--- config.mk ---
export PLATFORM = asap7
export DESIGN_NAME = cursor_control
export DESIGN_NICKNAME = d
export VERILOG_FILES = /design/src/rtl/cursor_pkg.sv /design/src/rtl/btn_sync.sv /design/src/rtl/cursor_control.sv
export SDC_FILE = /design/constraint.sdc
export NUM_CORES = 1
export LEC_CHECK = 0
export BUFFER_PORTS_ARGS = -buffer_cell BUFx2_ASAP7_75t_R
export CAP_MARGIN = 0
export CORE_UTILIZATION = 30
export CORNER = TC
export CTS_CLUSTER_DIAMETER = 20
export CTS_CLUSTER_SIZE = 28
export DETAILED_ROUTE_END_ITERATION = 10
export PLACE_DENSITY = 0.56
export SYNTH_ARGS = -nofsm -noshare
export SYNTH_HDL_FRONTEND = slang
export SYNTH_SLANG_ARGS = --single-unit
--- constraint.sdc ---
# times in ps, capacitances in fF
create_clock -name clk -period 760 [get_ports clk]
set_clock_uncertainty 15 [all_clocks]
set_input_delay 190 -clock clk [delete_from_list [all_inputs] [get_ports clk]]
set_output_delay 190 -clock clk [all_outputs]
set_load 0.5 [all_outputs]
--- src/rtl/cursor_pkg.sv ---
// Shared types and constants for the grid cursor controller.
// Latency: n/a (types, constants and a pure clamp helper only).
// Backpressure: n/a.
package cursor_pkg;

    localparam int IDX_W        = 3;
    localparam int GRID_SIZE_DEF = 5;

    typedef enum logic [1:0] {
        IDLE     = 2'd0,
        DEBOUNCE = 2'd1,
        HOLD     = 2'd2
    } state_e;

    // Encoding doubles as the bit position in the synchronized button vector.
    typedef enum logic [1:0] {
        UP    = 2'd0,
        DOWN  = 2'd1,
        LEFT  = 2'd2,
        RIGHT = 2'd3
    } dir_e;

    // Step an index by +/-1 and clamp to 0..grid-1. The extra top bit
    // exposes a decrement below zero so it can be clamped instead of wrapping.
    function automatic logic [IDX_W-1:0] step_idx(input logic [IDX_W-1:0] idx,
                                                  input logic             inc,
                                                  input int               grid);
        logic [IDX_W:0] wide;
        logic [IDX_W:0] top;
        top = (IDX_W+1)'(grid - 1);
        if (inc) begin
            wide = {1'b0, idx} + {{IDX_W{1'b0}}, 1'b1};
        end else begin
            wide = {1'b0, idx} - {{IDX_W{1'b0}}, 1'b1};
        end
        if (wide[IDX_W] && !inc) begin
            wide = '0;
        end else if (wide > top) begin
            wide = top;
        end
        return wide[IDX_W-1:0];
    endfunction

endpackage

--- src/rtl/btn_sync.sv ---
// Two-flop synchronizer bringing one raw pushbutton into the clk domain.
// Latency: 2 clk edges from input change to sync_o change.
// Backpressure: none; free-running, output always valid.
module btn_sync (
    input  logic clk,
    input  logic rst,
    input  logic async_i,
    output logic sync_o
);

    logic meta_q;
    logic sync_q;

    // First flop may go metastable; second flop gives it a cycle to settle.
    always_ff @(posedge clk or posedge rst) begin
        if (rst) begin
            meta_q <= 1'b0;
            sync_q <= 1'b0;
        end else begin
            meta_q <= async_i;
            sync_q <= meta_q;
        end
    end

    assign sync_o = sync_q;

endmodule

--- src/rtl/cursor_control.sv ---
// Debounced four-button cursor: one clamped row/column step per accepted press.
// Latency: press sampled at edge 1 commits (and pulses) at edge DEBOUNCE_CYCLES+3.
// Backpressure: none; held buttons never repeat, move_en low freezes and resyncs.
module cursor_control
    import cursor_pkg::*;
#(
    parameter int GRID_SIZE       = GRID_SIZE_DEF,
    parameter int DEBOUNCE_CYCLES = 4
) (
    input  logic             clk,
    input  logic             rst,
    input  logic             btn_up,
    input  logic             btn_down,
    input  logic             btn_left,
    input  logic             btn_right,
    input  logic             move_en,
    input  logic [IDX_W-1:0] i_actual,
    input  logic [IDX_W-1:0] j_actual,
    output logic [IDX_W-1:0] i_next,
    output logic [IDX_W-1:0] j_next,
    output logic             move_pulse
);

    localparam int CNT_W = $clog2(DEBOUNCE_CYCLES) + 1;
    localparam logic [CNT_W-1:0] CNT_LAST = CNT_W'(DEBOUNCE_CYCLES - 1);

    logic up_s, down_s, left_s, right_s;
    logic [3:0] btn_s;

    btn_sync u_sync_up    (.clk(clk), .rst(rst), .async_i(btn_up),    .sync_o(up_s));
    btn_sync u_sync_down  (.clk(clk), .rst(rst), .async_i(btn_down),  .sync_o(down_s));
    btn_sync u_sync_left  (.clk(clk), .rst(rst), .async_i(btn_left),  .sync_o(left_s));
    btn_sync u_sync_right (.clk(clk), .rst(rst), .async_i(btn_right), .sync_o(right_s));

    // Bit order matches dir_e so btn_s[dir] selects that direction's button.
    assign btn_s = {right_s, left_s, down_s, up_s};

    state_e           state_q, state_d;
    dir_e             dir_q, dir_d;
    logic [CNT_W-1:0] cnt_q, cnt_d;
    logic [IDX_W-1:0] i_q, i_d, j_q, j_d;
    logic             pulse_q, pulse_d;

    logic one_hot;
    dir_e press_dir;

    // Exactly one button pressed; chords are ignored entirely.
    assign one_hot = (btn_s != 4'd0) && ((btn_s & (btn_s - 4'd1)) == 4'd0);

    // Encode the single pressed button into a direction.
    always_comb begin
        press_dir = UP;
        if (btn_s[DOWN])  press_dir = DOWN;
        if (btn_s[LEFT])  press_dir = LEFT;
        if (btn_s[RIGHT]) press_dir = RIGHT;
    end

    // Next-state, counter, index and pulse logic for the press FSM.
    always_comb begin
        state_d = state_q;
        dir_d   = dir_q;
        cnt_d   = cnt_q;
        i_d     = i_q;
        j_d     = j_q;
        pulse_d = 1'b0;

        if (!move_en) begin
            // Game not accepting moves: track the committed position instead.
            state_d = IDLE;
            cnt_d   = '0;
            i_d     = i_actual;
            j_d     = j_actual;
        end else begin
            case (state_q)
                IDLE: begin
                    if (one_hot) begin
                        dir_d   = press_dir;
                        cnt_d   = '0;
                        state_d = DEBOUNCE;
                    end
                end
                DEBOUNCE: begin
                    if (!btn_s[dir_q]) begin
                        state_d = IDLE;
                    end else if (cnt_q == CNT_LAST) begin
                        state_d = HOLD;
                        case (dir_q)
                            UP:      i_d = step_idx(i_q, 1'b0, GRID_SIZE);
                            DOWN:    i_d = step_idx(i_q, 1'b1, GRID_SIZE);
                            LEFT:    j_d = step_idx(j_q, 1'b0, GRID_SIZE);
                            default: j_d = step_idx(j_q, 1'b1, GRID_SIZE);
                        endcase
                        // A clamped step at the grid edge is not a move.
                        pulse_d = (i_d != i_q) || (j_d != j_q);
                    end else begin
                        cnt_d = cnt_q + CNT_W'(1);
                    end
                end
                HOLD: begin
                    if (btn_s == 4'd0) begin
                        state_d = IDLE;
                    end
                end
                default: begin
                    state_d = IDLE;
                end
            endcase
        end
    end

    // State register; reset aborts any press in flight.
    always_ff @(posedge clk or posedge rst) begin
        if (rst) begin
            state_q <= IDLE;
            dir_q   <= UP;
            cnt_q   <= '0;
            i_q     <= '0;
            j_q     <= '0;
            pulse_q <= 1'b0;
        end else begin
            state_q <= state_d;
            dir_q   <= dir_d;
            cnt_q   <= cnt_d;
            i_q     <= i_d;
            j_q     <= j_d;
            pulse_q <= pulse_d;
        end
    end

    assign i_next     = i_q;
    assign j_next     = j_q;
    assign move_pulse = pulse_q;

endmodule

==> run summary, run 1 <==
CTS tree: done
Main synth FF type: DFFASRHQNx1
clock buffer depth: 2
Max FO, Critical Path: 8
fin crit period: 401.8 ps
hold crit path type: reg -> reg
top-count cell post-synth: DFFASRHQNx1
root buffer cell: BUFx2
total CTS buffers: 3
Critical Path Start Type: flip-flop
hold_buf cts: 0
Synth Cell Area: 21.07 um2
drt pass-1 iters: 3
largest net degree at the start of global routing: 23
Finished Layout Cells: 249
leading area contributor after synthesis: DFFASRHQNx1
M2 wire length: 156 um
worst vdd ir: 788.8 uV
Synth warnings: 1
Iteration-0 DRC Markers: 20
Worst Reg2Reg Path Length in Cells: 5
M4 wire len: 33 um
Initial Utilization: 31.28%
Mean Syn Cell Area: 0.1377 um2
routed len/inst: 1.514 um
WP data arrival: 197 ps
flops & latches, synth: 22
crit share post-route: 52.87%
CP endpoint kind: primary output
vias: 1,490
# fillers: 349
P&R area growth vs syn: 17.65%
die height: 10.38 um
Congestion Overflow GR: 0
Min-Delay Path Depth: 1
DR vias/cell: 5.984
setup total negative slack: 0 ps
die width: 10.38 um
status: finished, final reports clean
RD Place Congestion: 0.5305
RSZ-0062 raised after global routing: no
Worst Path Required: 555 ps
nets: 203
post_cts resized: 0
clock sinks: 22
post-DP HPWL: 294.3 um
I/O Buffers: 19
Clock Latency Late Sink: 50 ps
post-CTS setup buffers: 0
Clock transition at path regs: 41 ps
Max Clock Freq: 2489 MHz
Unique masters post-synth: 31
Slew Viols, Final: 0
Ports: 20
Hold Vio Cnt, Final: 0
Leak Pwr: 15.50 nW
DR WL M3: 183 um
max_cap viols: 0
total core area: 67.36 um2
gr usage total: 4.513%
total die area: 107.7 um2
crit path kind: reg -> out
DRC viols: 0
FFs w/ async S/R, synth: 100.0%
synth cell count leaders: DFFASRHQNx1 (22), INVx1 (21), AND2x2 (15), AND3x1 (13), AO21x1 (11)
final setup margin: 358.2 ps
Post-Place Cells: 245
sequential fraction of the synthesis area: 39.58%
htree depth: 1
Antenna diodes: 0
power density cells: 3267 mW/mm2
pre-CTS setup slack: 390.0 ps
WL final: 377 um
Rel. slew slack: 41.20%
Cell Rows: 30
vias in the first global route: 1,377
setup violators final: 0
Slew @ Worst Pin: 188.2 ps
Synth top area share: 39.58%
Post-Synthesis Cells: 153
ANT nets after route: 0
proportion of layout cells with a drive suffix above 1: 34.39%
first-pass GRT wire length: 639 um
Area contributors post-synth: DFFASRHQNx1 (40%), AND2x2 (6.2%), AND3x1 (5.4%), AO21x1 (4.6%), INVx1 (4.4%)
[through the flow]
step           hold WS [ps]  util [%]  power (mW)  instance area [um2]
4_1_cts               29.92     36.80     0.08191                24.79
5_1_grt               31.63     36.80     0.08486                24.79
2_1_floorplan         31.63         -     0.06238                21.99
3_5_place_dp          32.26     36.36     0.06617                24.49
3_3_place_gp          31.69     36.36     0.06633                24.49
6_report              29.35     36.80     0.08098                24.79
[layout make-up]
type                       instances  area [um2]  area share, %
tap                               60       1.750          7.059
inverter                          25       1.152          4.647
tie                               22      0.9623          3.882
timing repair buffer              19       1.385          5.588
clock inverter                     1     0.07290         0.2941
clock buffer                       3      0.2187         0.8824
sequential                        22       8.340          33.65
multi-input combinational         97       10.91          44.00
[routing by layer]
layer	global-route usage, %	part of all wire [%]
M2	10.23	41
M3	9.078	49
M4	2.008	8.8
M5	0.5803	0.80
M6	0	0
M7	0	0
[critical path, stage by stage (launching register included)]
cell         delay (ps)
DFFASRHQNx1          94
INVx1                29
BUFx2                24
[where the power goes]
part | internal, mW | switching [mW] | total (mW)
Sequential | 0.0285 | 0.00687 | 0.0353
Clock | 0.00467 | 0.0112 | 0.0159
Combinational | 0.0159 | 0.0139 | 0.0298
Total | 0.0490 | 0.0319 | 0.0810
[final timing paths]
check	startpoint	to	slack, ps
hold reg to reg	u_sync_right.meta_q	u_sync_right.sync_o	29
setup reg to reg	dir_q[0]	i_next[0]	435
max in group asynchronous	rst	dir_q[0]	530
hold / removal	u_sync_right.meta_q	u_sync_right.sync_o	29
min in group asynchronous	rst	state_q[1]	166
setup / recovery	j_next[2]	j_next[2]	358
[state kept, by name, summed over array words and instances, names as in the netlist]
register	count
u_sync_down.meta_q	1
move_pulse	1
u_sync_left.meta_q	1
u_sync_down.sync_o	1
dir_q	2
u_sync_right.meta_q	1
u_sync_right.sync_o	1
u_sync_up.sync_o	1
j_next	3
state_q	2
u_sync_up.meta_q	1
cnt_q	3
i_next	3
u_sync_left.sync_o	1
[cells by family (layout without fill, tap and decap cells)]
group                  after synthesis  in the layout  share of synthesized area [%]
XOR/XNOR                             3              3                          2.353
buffers and inverters               33             48                          8.443
flip-flops                          22             22                          39.58
AO/OA/AOI/OAI                       47             47                          28.86
AND/OR/NAND/NOR                     47             47                          20.55
other                                1             22                         0.2076
[cell usage in the layout (no fill, tap or decap), drive strengths merged, types with 2 or more instances in the layout]
master and n:
BUF 22, NAND2 5, AOI211 3, OR3 2, AND2 16, OA31 2, XOR2 2, NOR2 3
AO211 3, OA211 5, AO22 4, AO221 4, AO222 2, OAI21 4, AO21 11, INV 26
AND3 13, DFFASRHQN 22, OA21 7, AND4 5, TIEHI 22
Note: power is estimated with default switching activity, not from simulation.
==> run 2: changes to the inputs <==
ABC_AREA = 1   (was unset)
PLACE_DENSITY = 0.55   (was 0.56)
clock period = 413 ps   (was 760 ps; I/O delays follow)
==> run 2 against run 1 <==
Compared with the run above: clock power up 89%; critical path depth stayed put; setup slack worse by 280 ps; wire length grew 6.9%.
==> run summary, run 2 <==
Iteration-0 DRC Markers: 30 (+50%)
Congestion Overflow GR: 0 (unchanged)
critical path depth: 2 (unchanged)
Slew Viols, Final: 0 (unchanged)
design area: 29.19 um2 (+18%)
DR WL M3: 209 um (+14%)
Multi-input gate area: 14.39 um2 (+32%)
Critical Path Start Type: flip-flop
clock buffer depth: 2 (unchanged)
M4 wire len: 22 um (-33%)
Max FO, Critical Path: 7 (-1)
Worst Path Required: 295 ps (-260 ps)
total core area: 81.31 um2 (+21%)
RSZ-0062 raised after global routing: no
Synth warnings: 1 (unchanged)
Main synth FF type: DFFASRHQNx1
M2 wire length: 161 um (+3.2%)
WP data arrival: 214 ps (+17 ps)
Mean Syn Cell Area: 0.1296 um2 (-5.9%)
Cell Rows: 33 (+10%)
sequential fraction of the synthesis area: 32.84% (-6.7 points)
placed cell areas: 28.90 um2 (+18%)
drt pass-1 iters: 3 (unchanged)
nets: 248 (+22%)
largest net degree at the start of global routing: 23 (unchanged)
CP delay by family, top: flip-flops
Synth Cell Area: 25.40 um2 (+21%)
Initial Utilization: 31.23% (-0.042 points)
Unique masters post-synth: 29 (-6.5%)
crit share post-route: 80.34%
# fillers: 421 (+21%)
Buf+Inv Stages, Crit Path: 2 (unchanged)
slowest CP cell: DFFASRHQNx1
I/O Buffers: 19 (unchanged)
grt M2 use: 9.195% (-1.0 points)
top-count cell post-synth: NAND2x1
commonest non-fill, non-tap cell in the layout: NAND2x1
post_cts resized: 0 (unchanged)
power density cells: 6123 mW/mm2 (+87%)
Ports: 20 (unchanged)
CP endpoint kind: primary output
die height: 11.20 um (+7.9%)
routed len/inst: 1.343 um (-11%)
Antenna diodes: 0 (unchanged)
Worst Reg2Reg Path Length in Cells: 7 (+2)
total die area: 125.5 um2 (+16%)
gr usage total: 4.284% (-0.23 points)
die width: 11.20 um (+7.9%)
Synth top area share: 32.84% (-6.7 points)
Reg area: 8.340 um2 (unchanged)
P&R area growth vs syn: 14.93%
hold crit path type: reg -> reg
flops & latches, synth: 22 (unchanged)
CTS tree: done
Slew @ Worst Pin: 193.6 ps (+5.444 ps)
Max Clock Freq: 3014 MHz
leading area contributor after synthesis: DFFASRHQNx1
hold_buf cts: 0 (unchanged)
FFs w/ async S/R, synth: 100.0% (unchanged)
Rel. slew slack: 39.50% (-1.7 points)
post-CTS setup buffers: 0 (unchanged)
first-pass GRT wire length: 689 um (+7.8%)
Post-Synthesis Cells: 196 (+28%)
crit path cell chain: INVx2, BUFx2
status: finished, final reports clean
GRT Max-Usage Layer: M2
Min-Delay Path Depth: 1 (unchanged)
synth cell count leaders: NAND2x1 (25), INVx1 (24), DFFASRHQNx1 (22), NOR2x1 (17), AOI21x1 (15)
clock sinks: 22 (unchanged)
total CTS buffers: 3 (unchanged)
RD Place Congestion: 0.5579 (+5.2%)
fin crit period: 331.8 ps
max_cap viols: 0 (unchanged)
worst vdd ir: 1929 uV (+140%)
GR M3 Demand/Resource: 9.102% (+0.024 points)
crit path kind: reg -> out
post-DP HPWL: 333.7 um (+13%)
DRC viols: 0 (unchanged)
Area contributors post-synth: DFFASRHQNx1 (33%), NAND2x1 (8.6%), AOI21x1 (6.9%), OAI21x1 (6.4%), NAND3x1 (6.3%)
setup violators final: 0 (unchanged)
Hold Vio Cnt, Final: 0 (unchanged)
vias in the first global route: 1,566 (+14%)
Leak Pwr: 18.31 nW (+18%)
vias: 1,616 (+8.5%)
max incr delay on CP: 99 ps (+6 ps)
setup total negative slack: 0 ps (unchanged)
DR vias/cell: 5.387 (-10%)
ANT nets after route: 0 (unchanged)
M4 track demand over resource: 1.429% (-0.58 points)
most frequent cells in the layout: NAND2x1 (25), INVx1 (24), BUFx2 (22), DFFASRHQNx1 (22), TIEHIx1 (22)
Clock transition at path regs: 42 ps (+2 ps)
Clock Latency Late Sink: 50 ps (about the same)
htree depth: 1 (unchanged)
root buffer cell: BUFx2
WL final: 403 um (+6.9%)
proportion of layout cells with a drive suffix above 1: 27.78% (-6.6 points)
run 2: changes by cell type after synthesis, moves of 5 or more:
cell and delta:
NOR2x1 +14, NAND2x2 +7, NOR2x2 +5, NAND3x1 +9, OAI21x1 +10, AND3x1 -8
AOI21x1 +14, AND2x2 -6, AO21x1 -5, OA211x2 -5, NAND2x1 +20
run 2: area by class of cell:
type	instances	area share, %
clock buffers	3	0.7492
clock inverters	1	0.2497
inverters	35	6.194
multi-input cells	131	49.30
flip-flops and latches	22	28.57
well taps	66	6.593
tie cells	22	3.297
repair buffers	20	5.045
run 2: routing by layer:
layer	vias up	part of all wire, %
M6	0	0
M2	892	40
M5	0	2.2
M1	665	-
M4	12	5.5
M3	47	52
M7	-	0
run 2: final timing paths:
check,start,end,slack (ps)
max in group asynchronous,rst,dir_q[0],269
max,j_next[1],j_next[1],81
max reg2reg,dir_q[0],move_pulse,108
min in group asynchronous,rst,cnt_q[1],80
min reg2reg,u_sync_left.meta_q,u_sync_left.sync_o,29
min,u_sync_left.meta_q,u_sync_left.sync_o,29
run 2: cells by family (layout without fill, tap and decap cells):
family / count (synthesis) / count (layout) / share of synthesized area (%)
buf+inv: 42 / 59 / 10.33
flops: 22 / 22 / 32.84
simple gates: 85 / 85 / 35.48
compound gates: 42 / 42 / 18.66
xor+xnor: 4 / 4 / 2.526
other cells: 1 / 22 / 0.1722
run 2: power breakdown:
group	leakage, nW	total [mW]	switching [mW]	internal, mW
logic	14.3	0.0844	0.0519	0.0325
registers	3.71	0.0642	0.0116	0.0526
clock network	0.281	0.0300	0.0214	0.00861
total	18.3	0.179	0.0850	0.0937
run 2: worst reg2reg max path, stage delays in order (launching register included):
cell and delay, ps:
DFFASRHQNx1 112, NAND2x1 44, NOR2x1 32, NAND2x2 24, NOR2x1 20, OAI21x1 16, AOI21x1 14, AOI21x1 12
run 2: per-stage QoR:
| step | setup slack (ps) | cells | power, mW | util, % | hold WS, ps |
|---|---|---|---|---|---|
| 2_1_floorplan | 153.4 | 217 | 0.1456 | - | 31.63 |
| 3_5_place_dp | 110.6 | 296 | 0.1513 | 35.54 | 32.36 |
| 3_3_place_gp | 109.3 | 296 | 0.1514 | 35.54 | 31.76 |
| 6_report | 81.22 | 300 | 0.1787 | 35.90 | 29.24 |
| 4_1_cts | 78.92 | 300 | 0.1806 | 35.90 | 28.39 |
| 5_1_grt | 72.15 | 300 | 0.1871 | 35.90 | 25.92 |
==> run 3: changes to the inputs <==
clock period = 340 ps   (was 413 ps; I/O delays follow)
==> run 3 against run 2 <==
Compared with the run above: count of clock-buffer cells in the layout is the same; non-clock buffer count rose by 2; first-iteration DRC count stayed put; via count shrank 1.7%; die area unchanged; critical path type unchanged; flip-flop and latch count unchanged; clock power increased by 23%; register-to-register slack got worse by 64 ps; largest cell class unchanged; critical path depth unchanged; worst hold slack got worse by 18 ps.
==> run summary, run 3 (synthesized netlist as in run 2, its figures left out) <==
proportion of layout cells with a drive suffix above 1: 28.39% (+0.61 points)
Leak Pwr: 18.52 nW (+1.1%)
ANT nets after route: 0 (unchanged)
vias in the first global route: 1,585 (+1.2%)
Rel. slew slack: 39.32% (-0.17 points)
Clock transition at path regs: 43 ps (about the same)
HP Start: btn_up
status: finished, final reports clean
WL final: 403 um (unchanged)
Slew Viols, Final: 0 (unchanged)
Worst Reg2Reg Path Length in Cells: 7 (unchanged)
CTS tree: done
setup violators final: 0 (unchanged)
worst vdd ir: 1644 uV (-15%)
WP data arrival: 213 ps (about the same)
I/O Buffers: 19 (unchanged)
commonest non-fill, non-tap cell in the layout: NAND2x1
htree depth: 1 (unchanged)
Cell Rows: 33 (unchanged)
FF-to-FF Start: dir_q[0]
Critical Path Start Type: flip-flop
total die area: 125.5 um2 (unchanged)
DRC viols: 0 (unchanged)
Min-Delay Path Depth: 1 (unchanged)
Total Power: 0.2205 mW (+23%)
hold_buf cts: 0 (unchanged)
Antenna diodes: 0 (unchanged)
Finished Layout Cells: 302 (+0.67%)
Hold Vio Cnt, Final: 0 (unchanged)
hold crit path type: in -> reg
Post-Place Cells: 298 (+0.68%)
post-DP HPWL: 330.2 um (-1.0%)
Max Clock Freq: 3191 MHz
crit path kind: reg -> out
RSZ-0062 raised after global routing: no
Congestion Overflow GR: 0 (unchanged)
worst min-delay path endpoint: u_sync_up.meta_q
CP endpoint kind: primary output
die height: 11.20 um (unchanged)
first-pass GRT wire length: 718 um (+4.2%)
RD Place Congestion: 0.5355 (-4.0%)
fin crit period: 313.4 ps
clock sinks: 22 (unchanged)
largest net degree at the start of global routing: 23 (unchanged)
P&R area growth vs syn: 15.62%
Max FO, Critical Path: 7 (unchanged)
drt pass-1 iters: 4 (+1)
clock buffer depth: 2 (unchanged)
vias: 1,589 (-1.7%)
nets: 250 (+0.81%)
most frequent cells in the layout: NAND2x1 (25), INVx1 (24), BUFx2 (22), DFFASRHQNx1 (22), TIEHIx1 (22)
post-CTS setup buffers: 0 (unchanged)
Initial Utilization: 31.23% (unchanged)
total CTS buffers: 3 (unchanged)
total core area: 81.31 um2 (unchanged)
Ports: 20 (unchanged)
gr usage total: 4.404% (+0.12 points)
post_cts resized: 0 (unchanged)
root buffer cell: BUFx2
DR vias/cell: 5.262 (-2.3%)
Slew @ Worst Pin: 194.2 ps (+0.5572 ps)
reg2reg end: j_next[2]
Worst Path Required: 240 ps (-55 ps)
fin util: 36.11% (+0.22 points)
die width: 11.20 um (unchanged)
routed len/inst: 1.334 um (-0.66%)
Clock Latency Late Sink: 50 ps (about the same)
FF-to-FF setup slack: 44 ps (-64 ps)
crit share post-route: 92.17%
power density cells: 7508 mW/mm2 (+23%)
max_cap viols: 0 (unchanged)
crit path from: j_next[1]
hold_ws: 11.53 ps (-17.71 ps)
setup total negative slack: 0 ps (unchanged)
Iteration-0 DRC Markers: 30 (unchanged)
## run 3: cell count changes in the layout (fill, tap and decap cells not counted)
cell	change
BUFx3	+2
## run 3: final cells by class
cell class	count	area, um2
fillers	424	51.95
well taps	66	1.925
clock inverters	1	0.07290
inverters	35	1.808
multi-input cells	131	14.39
repair buffers	22	1.648
clock buffers	3	0.2187
tie cells	22	0.9623
flip-flops and latches	22	8.340
## run 3: metal layers
metal,track usage (%),routed length [um],up-vias,part of all wire (%)
M5,1.214,12,0,3.0
M4,1.169,19,15,4.7
M7,0,0,-,0
M6,0,0,0,0
M3,8.728,199,41,49
M1,-,-,669,-
M2,10.28,172,864,43
## run 3: worst max-delay path: stages (launching register included)
cell,delay [ps]
DFFASRHQNx1,100
INVx2,36
BUFx2,26
## run 3: power by group
part	leakage [nW]	total (mW)	internal [mW]	switching, mW
registers	3.71	0.0757	0.0639	0.0118
clock network	0.281	0.0368	0.0105	0.0263
logic	14.5	0.108	0.0418	0.0662
total	18.5	0.220	0.116	0.104
## run 3: how the worst max path moves through the flow
stage / end / slack, ps / depth (start not counted)
2_1_floorplan: i_next[1] / 84 / 7
4_1_cts: j_next[1] / 25 / 2
6_report: j_next[1] / 27 / 2
5_1_grt: j_next[1] / 18 / 2
3_5_place_dp: i_next[1] / 47 / 7
3_3_place_gp: j_next[2] / 50 / 7
## run 3: through the flow
step           instance area, um2  setup WS (ps)
2_1_floorplan               26.32          83.78
3_3_place_gp                29.07          50.25
3_5_place_dp                29.07          46.57
4_1_cts                     29.36          24.55
5_1_grt                     29.36          17.53
6_report                    29.36          26.62
